## src/rtl/pwm_multi_if.sv

```systemverilog
// Peripheral-side Wishbone bundle: one clock, sync reset, single-beat strobe/ack
// handshake with 16-bit data in each direction.
interface iWishbone #(
  parameter int pAdrBits = 8
);
  logic                clk;
  logic                rst;
  logic                stb;
  logic                we;
  logic [pAdrBits-1:0] adr;
  logic [15:0]         dat_c;
  logic [15:0]         dat_p;
  logic                ack;

  modport mPeri (input clk, rst, stb, we, adr, dat_c, output dat_p, ack);
  modport mCtrl (input clk, rst, dat_p, ack, output stb, we, adr, dat_c);
endinterface

```

## src/rtl/pwm_multi.sv

```systemverilog
// Multi-channel Wishbone PWM: double-buffered duty, per-channel polarity, edge- or
// center-aligned counter, period counter; ack one cycle after stb, outputs registered.
module pwm_multi #(
  parameter int pWbHz     = 0,
  parameter int pOutHz    = 0,
  parameter int pChannels = 4,
  parameter int pBits     = 8
) (
  iWishbone.mPeri              wb,
  output logic [pChannels-1:0] pwm
);

  localparam longint lpMax = (longint'(1) << pBits) - 1;

  function automatic int calc_ticks();
    longint den;
    longint t;
    den = longint'(pOutHz) * lpMax;
    if (den <= 0) return 1;
    t = longint'(pWbHz) / den;
    return (t < 1) ? 1 : int'(t);
  endfunction

  localparam int               lpTicks  = calc_ticks();
  localparam int               lpPw     = (lpTicks > 1) ? $clog2(lpTicks) : 1;
  localparam logic [lpPw-1:0]  lpPreTop = lpPw'(lpTicks - 1);
  localparam logic [pBits-1:0] lpCntTop = pBits'(lpMax - 1);

  logic                            ack_q, ack_d;
  logic [15:0]                     dat_p_q, dat_p_d;
  logic                            en_q, en_d;
  logic                            center_q, center_d;
  logic                            mode_q;
  logic [pChannels-1:0]            pol_q, pol_d;
  logic [pChannels-1:0]            pwm_q, pwm_d;
  logic [pChannels-1:0][pBits-1:0] shadow_q, shadow_d;
  logic [pChannels-1:0][pBits-1:0] active_q;
  logic [pBits-1:0]                cnt_q;
  logic                            down_q;
  logic [lpPw-1:0]                 presc_q;
  logic [15:0]                     periods_q;

  logic [31:0] adr_u;
  logic        wr, rd;
  logic        tick, boundary, reload;
  logic [15:0] rdata;
  logic        unused_dat;

  assign adr_u      = 32'(wb.adr);
  assign unused_dat = ^wb.dat_c;

  // Writes use next-state values so a write landing on a boundary loads straight into active.
  always_comb begin
    wr       = wb.stb & wb.we & ~ack_q;
    rd       = wb.stb & ~wb.we & ~ack_q;
    ack_d    = wb.stb & ~ack_q;
    shadow_d = shadow_q;
    en_d     = en_q;
    center_d = center_q;
    pol_d    = pol_q;
    rdata    = '0;
    for (int n = 0; n < pChannels; n++) begin
      if (adr_u == 32'(n)) begin
        rdata = 16'(shadow_q[n]);
        if (wr) shadow_d[n] = wb.dat_c[pBits-1:0];
      end
    end
    if (adr_u == 32'(pChannels)) begin
      rdata = {14'd0, center_q, en_q};
      if (wr) begin
        en_d     = wb.dat_c[0];
        center_d = wb.dat_c[1];
      end
    end
    if (adr_u == 32'(pChannels + 1)) begin
      rdata = 16'(pol_q);
      if (wr) pol_d = wb.dat_c[pChannels-1:0];
    end
    if (adr_u == 32'(pChannels + 2)) rdata = periods_q;
    dat_p_d = rd ? rdata : 16'd0;
  end

  assign tick     = en_q && (presc_q == lpPreTop);
  assign boundary = tick && (mode_q ? (down_q && (cnt_q == '0)) : (cnt_q == lpCntTop));
  assign reload   = !en_q || boundary;

  always_comb begin
    pwm_d = pol_q;
    for (int n = 0; n < pChannels; n++) begin
      if (en_q) pwm_d[n] = (cnt_q < active_q[n]) ^ pol_q[n];
    end
  end

  always_ff @(posedge wb.clk) begin
    if (wb.rst) begin
      ack_q     <= 1'b0;
      dat_p_q   <= '0;
      en_q      <= 1'b0;
      center_q  <= 1'b0;
      mode_q    <= 1'b0;
      pol_q     <= '0;
      pwm_q     <= '0;
      shadow_q  <= '0;
      active_q  <= '0;
      cnt_q     <= '0;
      down_q    <= 1'b0;
      presc_q   <= '0;
      periods_q <= '0;
    end else begin
      ack_q    <= ack_d;
      dat_p_q  <= dat_p_d;
      en_q     <= en_d;
      center_q <= center_d;
      pol_q    <= pol_d;
      shadow_q <= shadow_d;
      pwm_q    <= pwm_d;
      if (reload) begin
        active_q <= shadow_d;
        mode_q   <= center_d;
      end
      if (boundary) periods_q <= periods_q + 16'd1;
      if (!en_q) begin
        presc_q <= '0;
        cnt_q   <= '0;
        down_q  <= 1'b0;
      end else if (!tick) begin
        presc_q <= presc_q + lpPw'(1);
      end else begin
        presc_q <= '0;
        // Center mode dwells one tick at each extreme while the direction flips.
        if (boundary) begin
          cnt_q  <= '0;
          down_q <= 1'b0;
        end else if (!mode_q) begin
          cnt_q <= cnt_q + pBits'(1);
        end else if (!down_q) begin
          if (cnt_q == lpCntTop) down_q <= 1'b1;
          else cnt_q <= cnt_q + pBits'(1);
        end else begin
          cnt_q <= cnt_q - pBits'(1);
        end
      end
    end
  end

  assign wb.ack   = ack_q;
  assign wb.dat_p = dat_p_q;
  assign pwm      = pwm_q;

endmodule
```

## src/flat_wrapper.sv

```systemverilog
// flat-port wrapper written by rule: the top's interface ports become plain ports
module pwm_multi_flat 
#(
  parameter int pWbHz     = 0,
  parameter int pOutHz    = 0,
  parameter int pChannels = 4,
  parameter int pBits     = 8
)
  (pwm, wb_clk, wb_rst, wb_stb, wb_we, wb_adr, wb_dat_c, wb_dat_p, wb_ack);
  iWishbone wb_i ();
  output logic [pChannels-1:0] pwm;
  input wire logic [$bits(wb_i.clk)-1:0] wb_clk;
  input wire logic [$bits(wb_i.rst)-1:0] wb_rst;
  input wire logic [$bits(wb_i.stb)-1:0] wb_stb;
  input wire logic [$bits(wb_i.we)-1:0] wb_we;
  input wire logic [$bits(wb_i.adr)-1:0] wb_adr;
  input wire logic [$bits(wb_i.dat_c)-1:0] wb_dat_c;
  output wire logic [$bits(wb_i.dat_p)-1:0] wb_dat_p;
  output wire logic [$bits(wb_i.ack)-1:0] wb_ack;
  assign wb_i.clk = wb_clk;
  assign wb_i.rst = wb_rst;
  assign wb_i.stb = wb_stb;
  assign wb_i.we = wb_we;
  assign wb_i.adr = wb_adr;
  assign wb_i.dat_c = wb_dat_c;
  assign wb_dat_p = wb_i.dat_p;
  assign wb_ack = wb_i.ack;
  pwm_multi #(.pWbHz(pWbHz), .pOutHz(pOutHz), .pChannels(pChannels), .pBits(pBits)) u_core (.wb(wb_i), .pwm(pwm));
endmodule
```

## config.mk

```make
export PLATFORM = asap7
export DESIGN_NAME = pwm_multi_flat
export DESIGN_NICKNAME = d
export VERILOG_FILES = /design/src/rtl/pwm_multi_if.sv /design/src/rtl/pwm_multi.sv /design/src/flat_wrapper.sv
export SDC_FILE = /design/constraint.sdc
export NUM_CORES = 1
export LEC_CHECK = 0
export BUFFER_PORTS_ARGS = -buffer_cell BUFx2_ASAP7_75t_R
export CAP_MARGIN = 20
export CORE_ASPECT_RATIO = 0.7
export CORE_UTILIZATION = 40
export CORNER = WC
export DETAILED_ROUTE_END_ITERATION = 12
export SYNTH_ARGS = -nofsm -noshare
export SYNTH_HDL_FRONTEND = slang
export SYNTH_SLANG_ARGS = --single-unit
```

## constraint.sdc

```tcl
# times in ps, capacitances in fF
create_clock -name wb_clk -period 610 [get_ports wb_clk]
set_input_delay 61 -clock wb_clk [delete_from_list [all_inputs] [get_ports wb_clk]]
set_output_delay 61 -clock wb_clk [all_outputs]
set_load 10 [all_outputs]
```

* After elaboration in Yosys (flattened, before gate mapping)
Cells that the tools add are included.
** Cells by class
- Reduce and logical (&&, ||, !) cells :: 15
- Bitwise operators :: 14
- Add/subtract/negate cells :: 4
- Magnitude comparators :: 4
- Muxes and demuxes :: 30
- Equality and inequality tests :: 8
** Operators with widths (count)
- 8-bit 2-to-1 mux :: 18
- 32-bit logical NOT :: 1
- 8-bit < comparator :: 4
- 8-bit by 3-bit equality test with 1-bit output, second input constant :: 3
- 16-bit by 1-bit adder with 16-bit output, second input constant :: 1
- 8-bit by 2-bit equality test with 1-bit output, second input constant :: 2
- 16-bit 2-to-1 mux :: 1
- 1-bit 2-to-1 mux :: 11
- 8-bit by 1-bit adder with 8-bit output, second input constant :: 1
- 8-bit by 1-bit equality test with 1-bit output, second input constant :: 1
- 8-bit equality test, second input constant :: 1
- 8-bit logical NOT :: 1
- 2-bit AND reduction :: 4
- 8-bit by 1-bit subtractor with 8-bit output, second input constant :: 1
- 1-bit bitwise AND :: 5
- 1-bit inverter :: 5
- 4-bit inequality test, second input constant :: 1
- 2-bit OR reduction :: 2
- 1-bit XOR :: 4
- 1-bit logical AND :: 3
- 3-bit OR reduction :: 1
- 2-bit nonzero test :: 1
- 1-bit adder, second input constant :: 1
- 1-bit logical NOT :: 1
- 1-bit logical OR :: 1
** Word-level totals
- Input port bits :: 28
- Logic and storage cells :: 94
- Output and inout port bits :: 21
- Bits in registers :: 118

* Longest topological paths before layout
Gate-level depths: netlist of run 1.
- Depth after elaboration :: 8
- Depth in mapped cells :: 10
- Depth with buffers taken out :: 7

* Worst setup path after synthesis of run 1
No wires, ideal clock.
- Path kind :: reg2reg
- Start point :: register u_core.cnt_q[6]
- End point :: register u_core.periods_q[11]
- Clock period less this slack :: 584.9 ps
- Setup slack :: 25.1 ps
- Required time :: 580.8 ps
- Cell stages (with the launch flop) :: 10
- Setup time :: 29.2 ps
- Buffers on the path :: 2
- Arrival :: 555.7 ps
- Path through :: DFFHQNx1 > BUFx6f > OR4x1 > OR5x1 > AO211x2 > OR4x1 > BUFx6f > OR4x1 > NAND2x1 > AND3x2
** On the way
- Word-level cells in the longest chain between the ends :: 4
- Elaborated cells between the ends (all ways) :: 5
- Those cells by class :: eq/ne: 1; mux: 1; reduce/logical: 3
** Ends and longest elaborated chain
- from (decl) :: RTL line pwm_multi.sv:38 : logic [pBits-1:0] cnt_q;
- from (signal assigned) :: RTL line pwm_multi.sv:135 : cnt_q <= cnt_q + pBits'(1);
- from (signal assigned) :: RTL line pwm_multi.sv:138 : else cnt_q <= cnt_q + pBits'(1);
- from (signal assigned) :: RTL line pwm_multi.sv:140 : cnt_q <= cnt_q - pBits'(1);
- 8-bit logical NOT :: RTL line pwm_multi.sv:84 : assign boundary = tick && (mode_q ? (down_q && (cnt_q == '0)) : (cnt_q == lpCntTop));
- 1-bit logical AND :: RTL line pwm_multi.sv:84
- 1-bit 2-to-1 mux * :: RTL line pwm_multi.sv:84
- 1-bit logical AND * :: RTL line pwm_multi.sv:84
- to (signal assigned) :: RTL line pwm_multi.sv:121 : if (boundary) periods_q <= periods_q + 16'd1;
- to (decl) :: RTL line pwm_multi.sv:41 : logic [15:0] periods_q;
Mark *: on every way between the ends. The rest lies on a longest branch, timed or not.
A chain may end at the register's enable or synchronous reset.

* Worst setup path in the final report of run 1
- Start point :: register u_core.cnt_q[4]
- End point :: register u_core.periods_q[10]
Same word-level chain as after synthesis.

==> results.cfg, run 1 <==
[outcome]
status = complete, no violations

[layout]
fillers = 1052
n_antenna_cell = 0
drive_above_1_share = 0.3839
area_growth_pct = 9.259
nets = 735
postLayoutCoreUtil = 0.4454

[route]
drt_iter0_drc = 241
dr_total_vias = 5933
wl_per_cell_um = 2.184
viasPerCell = 7.334
drtPass1Iterations = 4
wl_um = 1767
antenna_left = 0
drc = 0

[logic_synthesis]
syn-cell-area_um2 = 86.93
synth.avg_cell_area_um2 = 0.1269
synthArstFlopShare = 0
synthAdderAreaFrac = 0.01057
synth_compound_gate_area_share = 0.2088
yosys.cell_types.count = 36
syn-num-nets = 713
ys_seq_elements = 118
syn-instance-count = 685
ys_seq_area_frac = 0.3958
synth-simple-area-share = 0.2672
synth_comb_area_leader = simple AND/OR/NAND/NOR gates
synth_ff_type = DFFHQNx1
yosysWarnings = 1
synthXorXnorAreaFrac = 0.02768

[timing]
min_period_ps = 590.9
report.final.slew_viol_count = 0
fin_ws_ps = 19.06
finalHoldViolCount = 0
slew_headroom = 0.4217
rsz0062_at_grt = no
period_share = 0.9687
tns_ps = 0
clock.fmax_mhz = 1692
worst_pin_slew_ps = 185.1
clock_skew_ps = 9.276
setup_viol = 0

[worst_setup_path]
crit_type = flip-flop to flip-flop
cp_max_fo = 12
cp_common_cell = NAND2x1
r2r-start = u_core.cnt_q[4]
start_kind = flip-flop
worstPathRequired_ps = 710
worstPathArrival_ps = 691
r2r-end = u_core.periods_q[10]
crit_slowest_cell = OR5x2
cpPeakStageDelay_ps = 97
end_kind = flip-flop
r2r_cells = 9
crit_chain = BUFx3, NAND2x1, OR5x2, AO211x2, OR4x2, BUFx2, OR3x1, NAND2x1, AND3x1
r2r_slack_ps = 19

[power]
power.switching_uw = 81.56
power_frac_seq = 0.459
combPwrFrac = 0.031
power_frac_clock = 0.510
irDropWorstVdd_uv = 1317
power_density_nw_per_um2 = 4168
p_int_uw = 312.9
swShare = 0.2061
power_leakage_nw = 1331

[clock_network]
clk_latency_ps = 125
htreeDepth = 4
cts.path.max_buffers = 2
path_clk_slew_ps = 21
cts_tree = done
postCtsSetupRepairBufs = 0
numClockSinks = 118
numCtsBuffers = 17
cts_root_buf = BUFx4

[floorplanning]
rows = 45
die_h_um = 14.33
dieArea_um2 = 281.2
io_pins = 49
start_util = 0.4077
coreArea_um2 = 213.2
die_w_um = 19.62

[min_path]
hold_depth = 4
min_from = wb_dat_c[4]
hp-class = primary input to flip-flop
hold_end = u_core.shadow_q[12]

[placed_design]
hpwl_um = 1302
numPortBuffers = 40
gp_congestion = 0.5634
pre_cts_slack_ps = 17.33

[global_routing]
grt_pass1_vias = 5378
grt_max_degree = 55
overflow = 0
grt_usage = 0.07743
grt_pass1_wl_um = 2712

[run]
drv_cap = 0
[power by group through the flow]
| stage | sequential, mW | combinational (mW) | clock, mW |
|---|---|---|---|
| floorplan | 0.188 | 0.00818 | 0 |
| global placement | 0.188 | 0.0115 | 0 |
| detailed placement | 0.188 | 0.0116 | 0 |
| CTS | 0.182 | 0.0119 | 0.203 |
| global route | 0.182 | 0.0128 | 0.210 |
| finish | 0.182 | 0.0122 | 0.202 |
[cells by family (layout without fill, tap and decap cells)]
kind of cell / after synthesis / count (layout)
and+or+nand+nor: 259 / 259
adders and majority gates: 7 / 7
buffers and inverters: 129 / 163
AOI/OAI and AO/OA: 156 / 156
DFF: 118 / 118
other: 1 / 1
xor gates and xnor gates: 15 / 15
[placed cells by master, fill, tap and decap left out, drive strengths merged]
master | synthesis | layout
AOI22 | 1 | 1
OA211 | 39 | 39
OR5 | 5 | 5
OR4 | 11 | 11
OA22 | 8 | 8
OR3 | 15 | 15
NAND2 | 60 | 60
AND4 | 4 | 4
AOI21 | 5 | 5
BUF | 65 | 94
OA21 | 26 | 26
NAND3 | 1 | 1
XNOR2 | 11 | 11
OR2 | 30 | 30
INV | 64 | 69
TIELO | 1 | 1
AO22 | 5 | 5
AO211 | 4 | 4
OA222 | 9 | 9
XOR2 | 4 | 4
AO21 | 43 | 43
OAI21 | 7 | 7
AND2 | 29 | 29
NOR2 | 90 | 90
AND3 | 14 | 14
AO221 | 9 | 9
DFFHQN | 118 | 118
MAJ | 7 | 7
[registers in the layout (all words and copies together) (netlist names), 4 cells and up]
signal / flops
u_core.pol_q: 4
u_core.shadow_q: 32
u_core.pwm: 4
u_core.periods_q: 16
u_core.active_q: 32
u_core.cnt_q: 8
u_core.wb.dat_p: 16
[timing repair]
item,in CTS,in global routing
hold buffers,4,3
endpoints found under the hold margin,2,7
endpoints found under the setup margin,0,1
resized for setup,0,1
[how the worst max path moves through the flow]
| stage | endpoint | slack (ps) | cells past startpoint | from |
|---|---|---|---|---|
| floorplan | u_core.periods_q[11] | 25 | 9 | u_core.cnt_q[6] |
| detailed placement | u_core.periods_q[10] | 17 | 8 | u_core.cnt_q[6] |
| finish | u_core.periods_q[10] | 19 | 9 | u_core.cnt_q[4] |
| CTS | u_core.periods_q[10] | 16 | 9 | u_core.cnt_q[4] |
| global route | u_core.periods_q[12] | 10 | 8 | u_core.cnt_q[4] |
| global placement | u_core.periods_q[10] | 20 | 9 | u_core.cnt_q[4] |
[critical path, delay by kind of cell, from the launching register on]
family                 cells  cell delay (ps)
buffers and inverters      2              101
DFF                        1               80
and+or+nand+nor            6              329
AOI/OAI and AO/OA          1               51
[layout make-up]
cell class	instances	area [um2]	area share
Tie cell	1	0.04374	0.0004605
Tap cell	90	2.624	0.02763
Clock inverter	5	0.3645	0.003838
Sequential cell	118	34.41	0.3623
Clock buffer	26	4.811	0.05066
Timing Repair Buffer	68	5.176	0.05450
Multi-Input combinational cell	437	44.73	0.4710
Inverter	64	2.814	0.02963
[metrics by stage]
step	std cells	hold slack, ps	cell area (um2)	power (mW)
6_report	809	9.907	94.97	0.3958
5_1_grt	809	1.672	94.97	0.4045
4_1_cts	806	0.08150	94.74	0.3964
3_5_place_dp	771	84.77	89.27	0.1992
3_3_place_gp	771	85.35	89.27	0.1991
2_1_floorplan	685	81.50	86.93	0.1957
[cell usage after synthesis (all sizes together), types with 11 or more instances]
cell,n,area share
OA211,39,0.052
OR4,11,0.013
XNOR2,11,0.020
OA21,26,0.031
AO21,43,0.043
DFFHQN,118,0.40
NOR2,90,0.091
AND3,14,0.014
BUF,65,0.057
INV,64,0.032
OR2,30,0.031
AND2,29,0.029
OR3,15,0.015
NAND2,60,0.060
[routing by layer]
metal,part of all wire,vias to the layer above,wire (um),GRT usage
M3,0.43,299,758,0.1296
M2,0.47,3268,831,0.2009
M4,0.076,48,134,0.02662
M5,0.024,0,43,0.02457
M7,0,-,0,0
M6,0,0,0,0
M1,-,2318,-,-
No activity file was read; power rests on OpenSTA's default activity.
==> run 2, diff against run 1 <==
--- a/config.mk
+++ b/config.mk
@@ -7,7 +7,7 @@
 export LEC_CHECK = 0
 export BUFFER_PORTS_ARGS = -buffer_cell BUFx2_ASAP7_75t_R
 export CAP_MARGIN = 20
-export CORE_ASPECT_RATIO = 0.7
+export CORE_ASPECT_RATIO = 1.5
 export CORE_UTILIZATION = 40
 export CORNER = WC
 export DETAILED_ROUTE_END_ITERATION = 12
==> results.cfg, run 2 (synthesis gave the netlist of run 1 again) <==
[layout]
area_growth_pct = 10.99
n_antenna_cell = 0
layout_common_cells = 118 x DFFHQNx1, 90 x NOR2x1, 63 x INVx1
top_regs = u_core.active_q x32, u_core.shadow_q x32
regArea_um2 = 34.41
nets = 729
drive_above_1_share = 0.3782
multi_input_area_um2 = 44.72
layout_commonest_cell = DFFHQNx1
fillers = 1080
fin_area_um2 = 96.48

[placed_design]
placed_area_um2 = 90.25
gp_congestion = 0.5599
hpwl_um = 1315
numPortBuffers = 40

[run]
drv_cap = 0

[route]
wl_um = 1746
wl_per_cell_um = 2.064
wl_m2_um = 669
antenna_left = 0
m3_length_um = 946
dr_wl_m4_um = 80
viasPerCell = 6.722
drc = 0
drtPass1Iterations = 4
drt_iter0_drc = 94
dr_total_vias = 5687

[floorplanning]
die_w_um = 14.04
rows = 66
io_pins = 49
die_h_um = 20.05
start_util = 0.4069
dieArea_um2 = 281.5
coreArea_um2 = 213.6

[timing]
clock.fmax_mhz = 1703
slew_headroom = 0.4131
tns_ps = 0
finalHoldViolCount = 0
clock_skew_ps = 7.326
report.final.slew_viol_count = 0
min_period_ps = 587.1
rsz0062_at_grt = no
worst_pin_slew_ps = 187.8
hold_slack_ps = 7.107
setup_viol = 0
period_share = 0.9624

[outcome]
status = complete, no violations

[min_path]
hp-class = primary input to flip-flop

[clock_network]
numCtsBuffers = 17
path_clk_slew_ps = 22
cts_tree = done
cts.path.max_buffers = 2
htreeDepth = 4
ctsResizeCount = 0
clk_latency_ps = 123
postCtsSetupRepairBufs = 0
cts_root_buf = BUFx4
numClockSinks = 118

[worst_setup_path]
end_kind = flip-flop
worstPathRequired_ps = 711
worstPathArrival_ps = 688
start_kind = flip-flop
cp_max_fo = 8
crit_type = flip-flop to flip-flop

[global_routing]
grt_max_degree = 42
grt_usage = 0.07719
grt_pass1_wl_um = 2696
overflow = 0
grt_pass1_vias = 5330

[power]
irDropWorstVdd_uv = 1488
power_density_nw_per_um2 = 4360
power_leakage_nw = 1339
-- run 2: what timing repair did --
action                                  in CTS  in global routing
hold buffers                                 3                  1
hold endpoints to repair                     2                  2
endpoints found under the setup margin       0                  0
-- run 2: worst max-delay path: stages, from the launching register on --
cell,delay [ps]
DFFHQNx1,91
OR4x1,75
OR5x1,86
AO211x2,49
OR4x1,93
BUFx2,56
OR3x1,53
NAND2x1,20
AND3x1,39
-- run 2: worst paths after layout --
| check | start | end | slack [ps] | depth (start not counted) |
|---|---|---|---|---|
| worst max-delay path | u_core.cnt_q[6] | u_core.periods_q[10] | 23 | 8 |
| worst min-delay path | wb_dat_c[0] | u_core.pol_q[0] | 7 | 2 |
| worst max register to register | u_core.cnt_q[6] | u_core.periods_q[10] | 23 | 8 |
| worst min register to register | u_core.periods_q[12] | u_core.wb.dat_p[12] | 85 | 1 |
-- run 2: layer usage --
metal,GRT usage,up-vias,part of all wire
M1,-,2307,-
M2,0.1572,3087,0.38
M3,0.1705,240,0.54
M4,0.01791,53,0.046
M5,0.02643,0,0.028
M6,0,0,0
M7,0,-,0
-- run 2: final cells by class --
class,instances,area share
clock buffer,26,0.05577
clock inverter,6,0.005743
inverter,64,0.02917
multi-input combinational,437,0.4635
sequential,118,0.3567
tap,132,0.03990
tie,1,0.0004534
timing repair buffer,62,0.04881
-- run 2: per-stage QoR --
stage	power (mW)	setup WS, ps	std cells	util
CTS	0.4226	22.72	845	0.4513
finish	0.4206	22.93	846	0.4516
global placement	0.1989	27.08	810	0.4225
detailed placement	0.1990	22.98	810	0.4225
floorplan	0.1957	25.12	685	-
global route	0.4292	7.839	846	0.4516
-- run 2: power breakdown --
group / total (mW) / internal [mW] / switching [mW]
Combinational: 0.0117 / 0.00368 / 0.00714
Clock: 0.227 / 0.148 / 0.0792
Sequential: 0.182 / 0.181 / 0.000263
Total: 0.421 / 0.333 / 0.0866
==> run 3, diff against run 2 <==
--- a/config.mk
+++ b/config.mk
@@ -11,6 +11,7 @@
 export CORE_UTILIZATION = 40
 export CORNER = WC
 export DETAILED_ROUTE_END_ITERATION = 12
+export REMOVE_ABC_BUFFERS = 1
 export SYNTH_ARGS = -nofsm -noshare
 export SYNTH_HDL_FRONTEND = slang
 export SYNTH_SLANG_ARGS = --single-unit
==> results.cfg, run 3 (synthesis gave the netlist of run 1 again) <==
[floorplanning]
die_h_um = 20.05
dieArea_um2 = 281.5
coreArea_um2 = 213.6
start_util = 0.4069
rows = 66
io_pins = 49
die_w_um = 14.04

[layout]
n_antenna_cell = 0
nets = 733
fillers = 1081
multi_input_area_um2 = 44.72
layout_common_cells = 118 x DFFHQNx1, 90 x NOR2x1, 63 x INVx1
drive_above_1_share = 0.3808
top_regs = u_core.active_q x32, u_core.shadow_q x32
area_growth_pct = 11.41
fin_area_um2 = 96.84
layout_commonest_cell = DFFHQNx1
regArea_um2 = 34.41

[worst_setup_path]
r2r-start = u_core.cnt_q[6]
end_kind = flip-flop
crit_type = flip-flop to flip-flop
crit_chain = OR4x1, OR5x1, AO211x2, OR4x1, BUFx2, OR3x1, NAND2x1, AND3x1
worstPathArrival_ps = 687
start_kind = flip-flop
crit_slowest_cell = OR4x1
cp_max_fo = 8
cpPeakStageDelay_ps = 94
critical_path.startpoint = u_core.cnt_q[6]
cp_common_cell = OR4x1
worstPathRequired_ps = 709

[global_routing]
grt_usage = 0.07876
overflow = 0
grt_max_degree = 52
grt_pass1_wl_um = 2724
grt_pass1_vias = 5395

[route]
antenna_left = 0
drc = 0
drtPass1Iterations = 4
dr_total_vias = 5674
viasPerCell = 6.683
wl_um = 1772
wl_per_cell_um = 2.087
drt_iter0_drc = 83

[timing]
hold_slack_ps = 4.456
slew_headroom = 0.4411
report.final.slew_viol_count = 0
setup_viol = 0
rsz0062_at_grt = no
worst_pin_slew_ps = 178.9
finalHoldViolCount = 0
period_share = 0.9638
clock_skew_ps = 7.642
clock.fmax_mhz = 1701
min_period_ps = 587.9

[power]
power_leakage_nw = 1347
fin_total_pwr_uw = 423.5
power_density_nw_per_um2 = 4373
irDropWorstVdd_uv = 1911

[clock_network]
numClockSinks = 118
numCtsBuffers = 17
clk_latency_ps = 124
cts_root_buf = BUFx4
cts_tree = done
ctsResizeCount = 0
htreeDepth = 4
path_clk_slew_ps = 21
cts.path.max_buffers = 2
postCtsSetupRepairBufs = 0

[placed_design]
placed_area_um2 = 90.47
numPortBuffers = 40
gp_congestion = 0.5438
hpwl_um = 1335

[min_path]
min_from = wb_rst
hp-class = primary input to flip-flop

[outcome]
status = complete, no violations

[run]
drv_cap = 0
[run 3: changes by cell type in the layout (fill, tap and decap cells not counted), sizes merged]
cell  delta
INV      -4
BUF      +7
[run 3: routing by layer]
metal / vias to the layer above / wire [um] / track usage
M1: 2314 / - / -
M2: 3070 / 663 / 0.1615
M3: 248 / 943 / 0.1697
M4: 42 / 107 / 0.02076
M5: 0 / 57 / 0.02887
M6: 0 / 0 / 0
M7: - / 0 / 0
[run 3: per-stage QoR]
stage	setup slack, ps	TNS [ps]	instances	utilization
2_1_floorplan	-64.50	-1125	620	-
3_3_place_gp	29.70	0	813	0.4235
3_5_place_dp	27.69	0	813	0.4235
4_1_cts	27.19	0	846	0.4523
5_1_grt	12.77	0	849	0.4533
6_report	22.11	0	849	0.4533
[run 3: power by group]
group	internal [mW]	total, mW	switching, mW
registers	0.181	0.182	0.000255
clock network	0.156	0.230	0.0739
logic	0.00382	0.0120	0.00723
total	0.341	0.423	0.0814
[run 3: area by class of cell]
cell class,instances,area share
repair buffers,66,0.05164
clock inverters,2,0.001506
inverters,64,0.02906
multi-input cells,437,0.4618
tie cells,1,0.0004517
flip-flops and latches,118,0.3553
well taps,132,0.03975
clock buffers,29,0.06052
[run 3: timing repair]
action,CTS,global route
hold buffers,2,3
endpoints found under the setup margin,0,0
endpoints found under the hold margin,1,5
[run 3: critical path: cells and delay by family, from the launching register on]
family | cells | cell delay, ps
AOI/OAI and AO/OA | 1 | 50
buffers and inverters | 1 | 56
DFF | 1 | 90
and+or+nand+nor | 6 | 366
[run 3: worst paths after layout]
path | end | slack [ps] | depth (start not counted)
max | u_core.periods_q[10] | 22 | 8
min | u_core.periods_q[12] | 4 | 2
max reg2reg | u_core.periods_q[10] | 22 | 8
min reg2reg | u_core.wb.dat_p[15] | 80 | 1
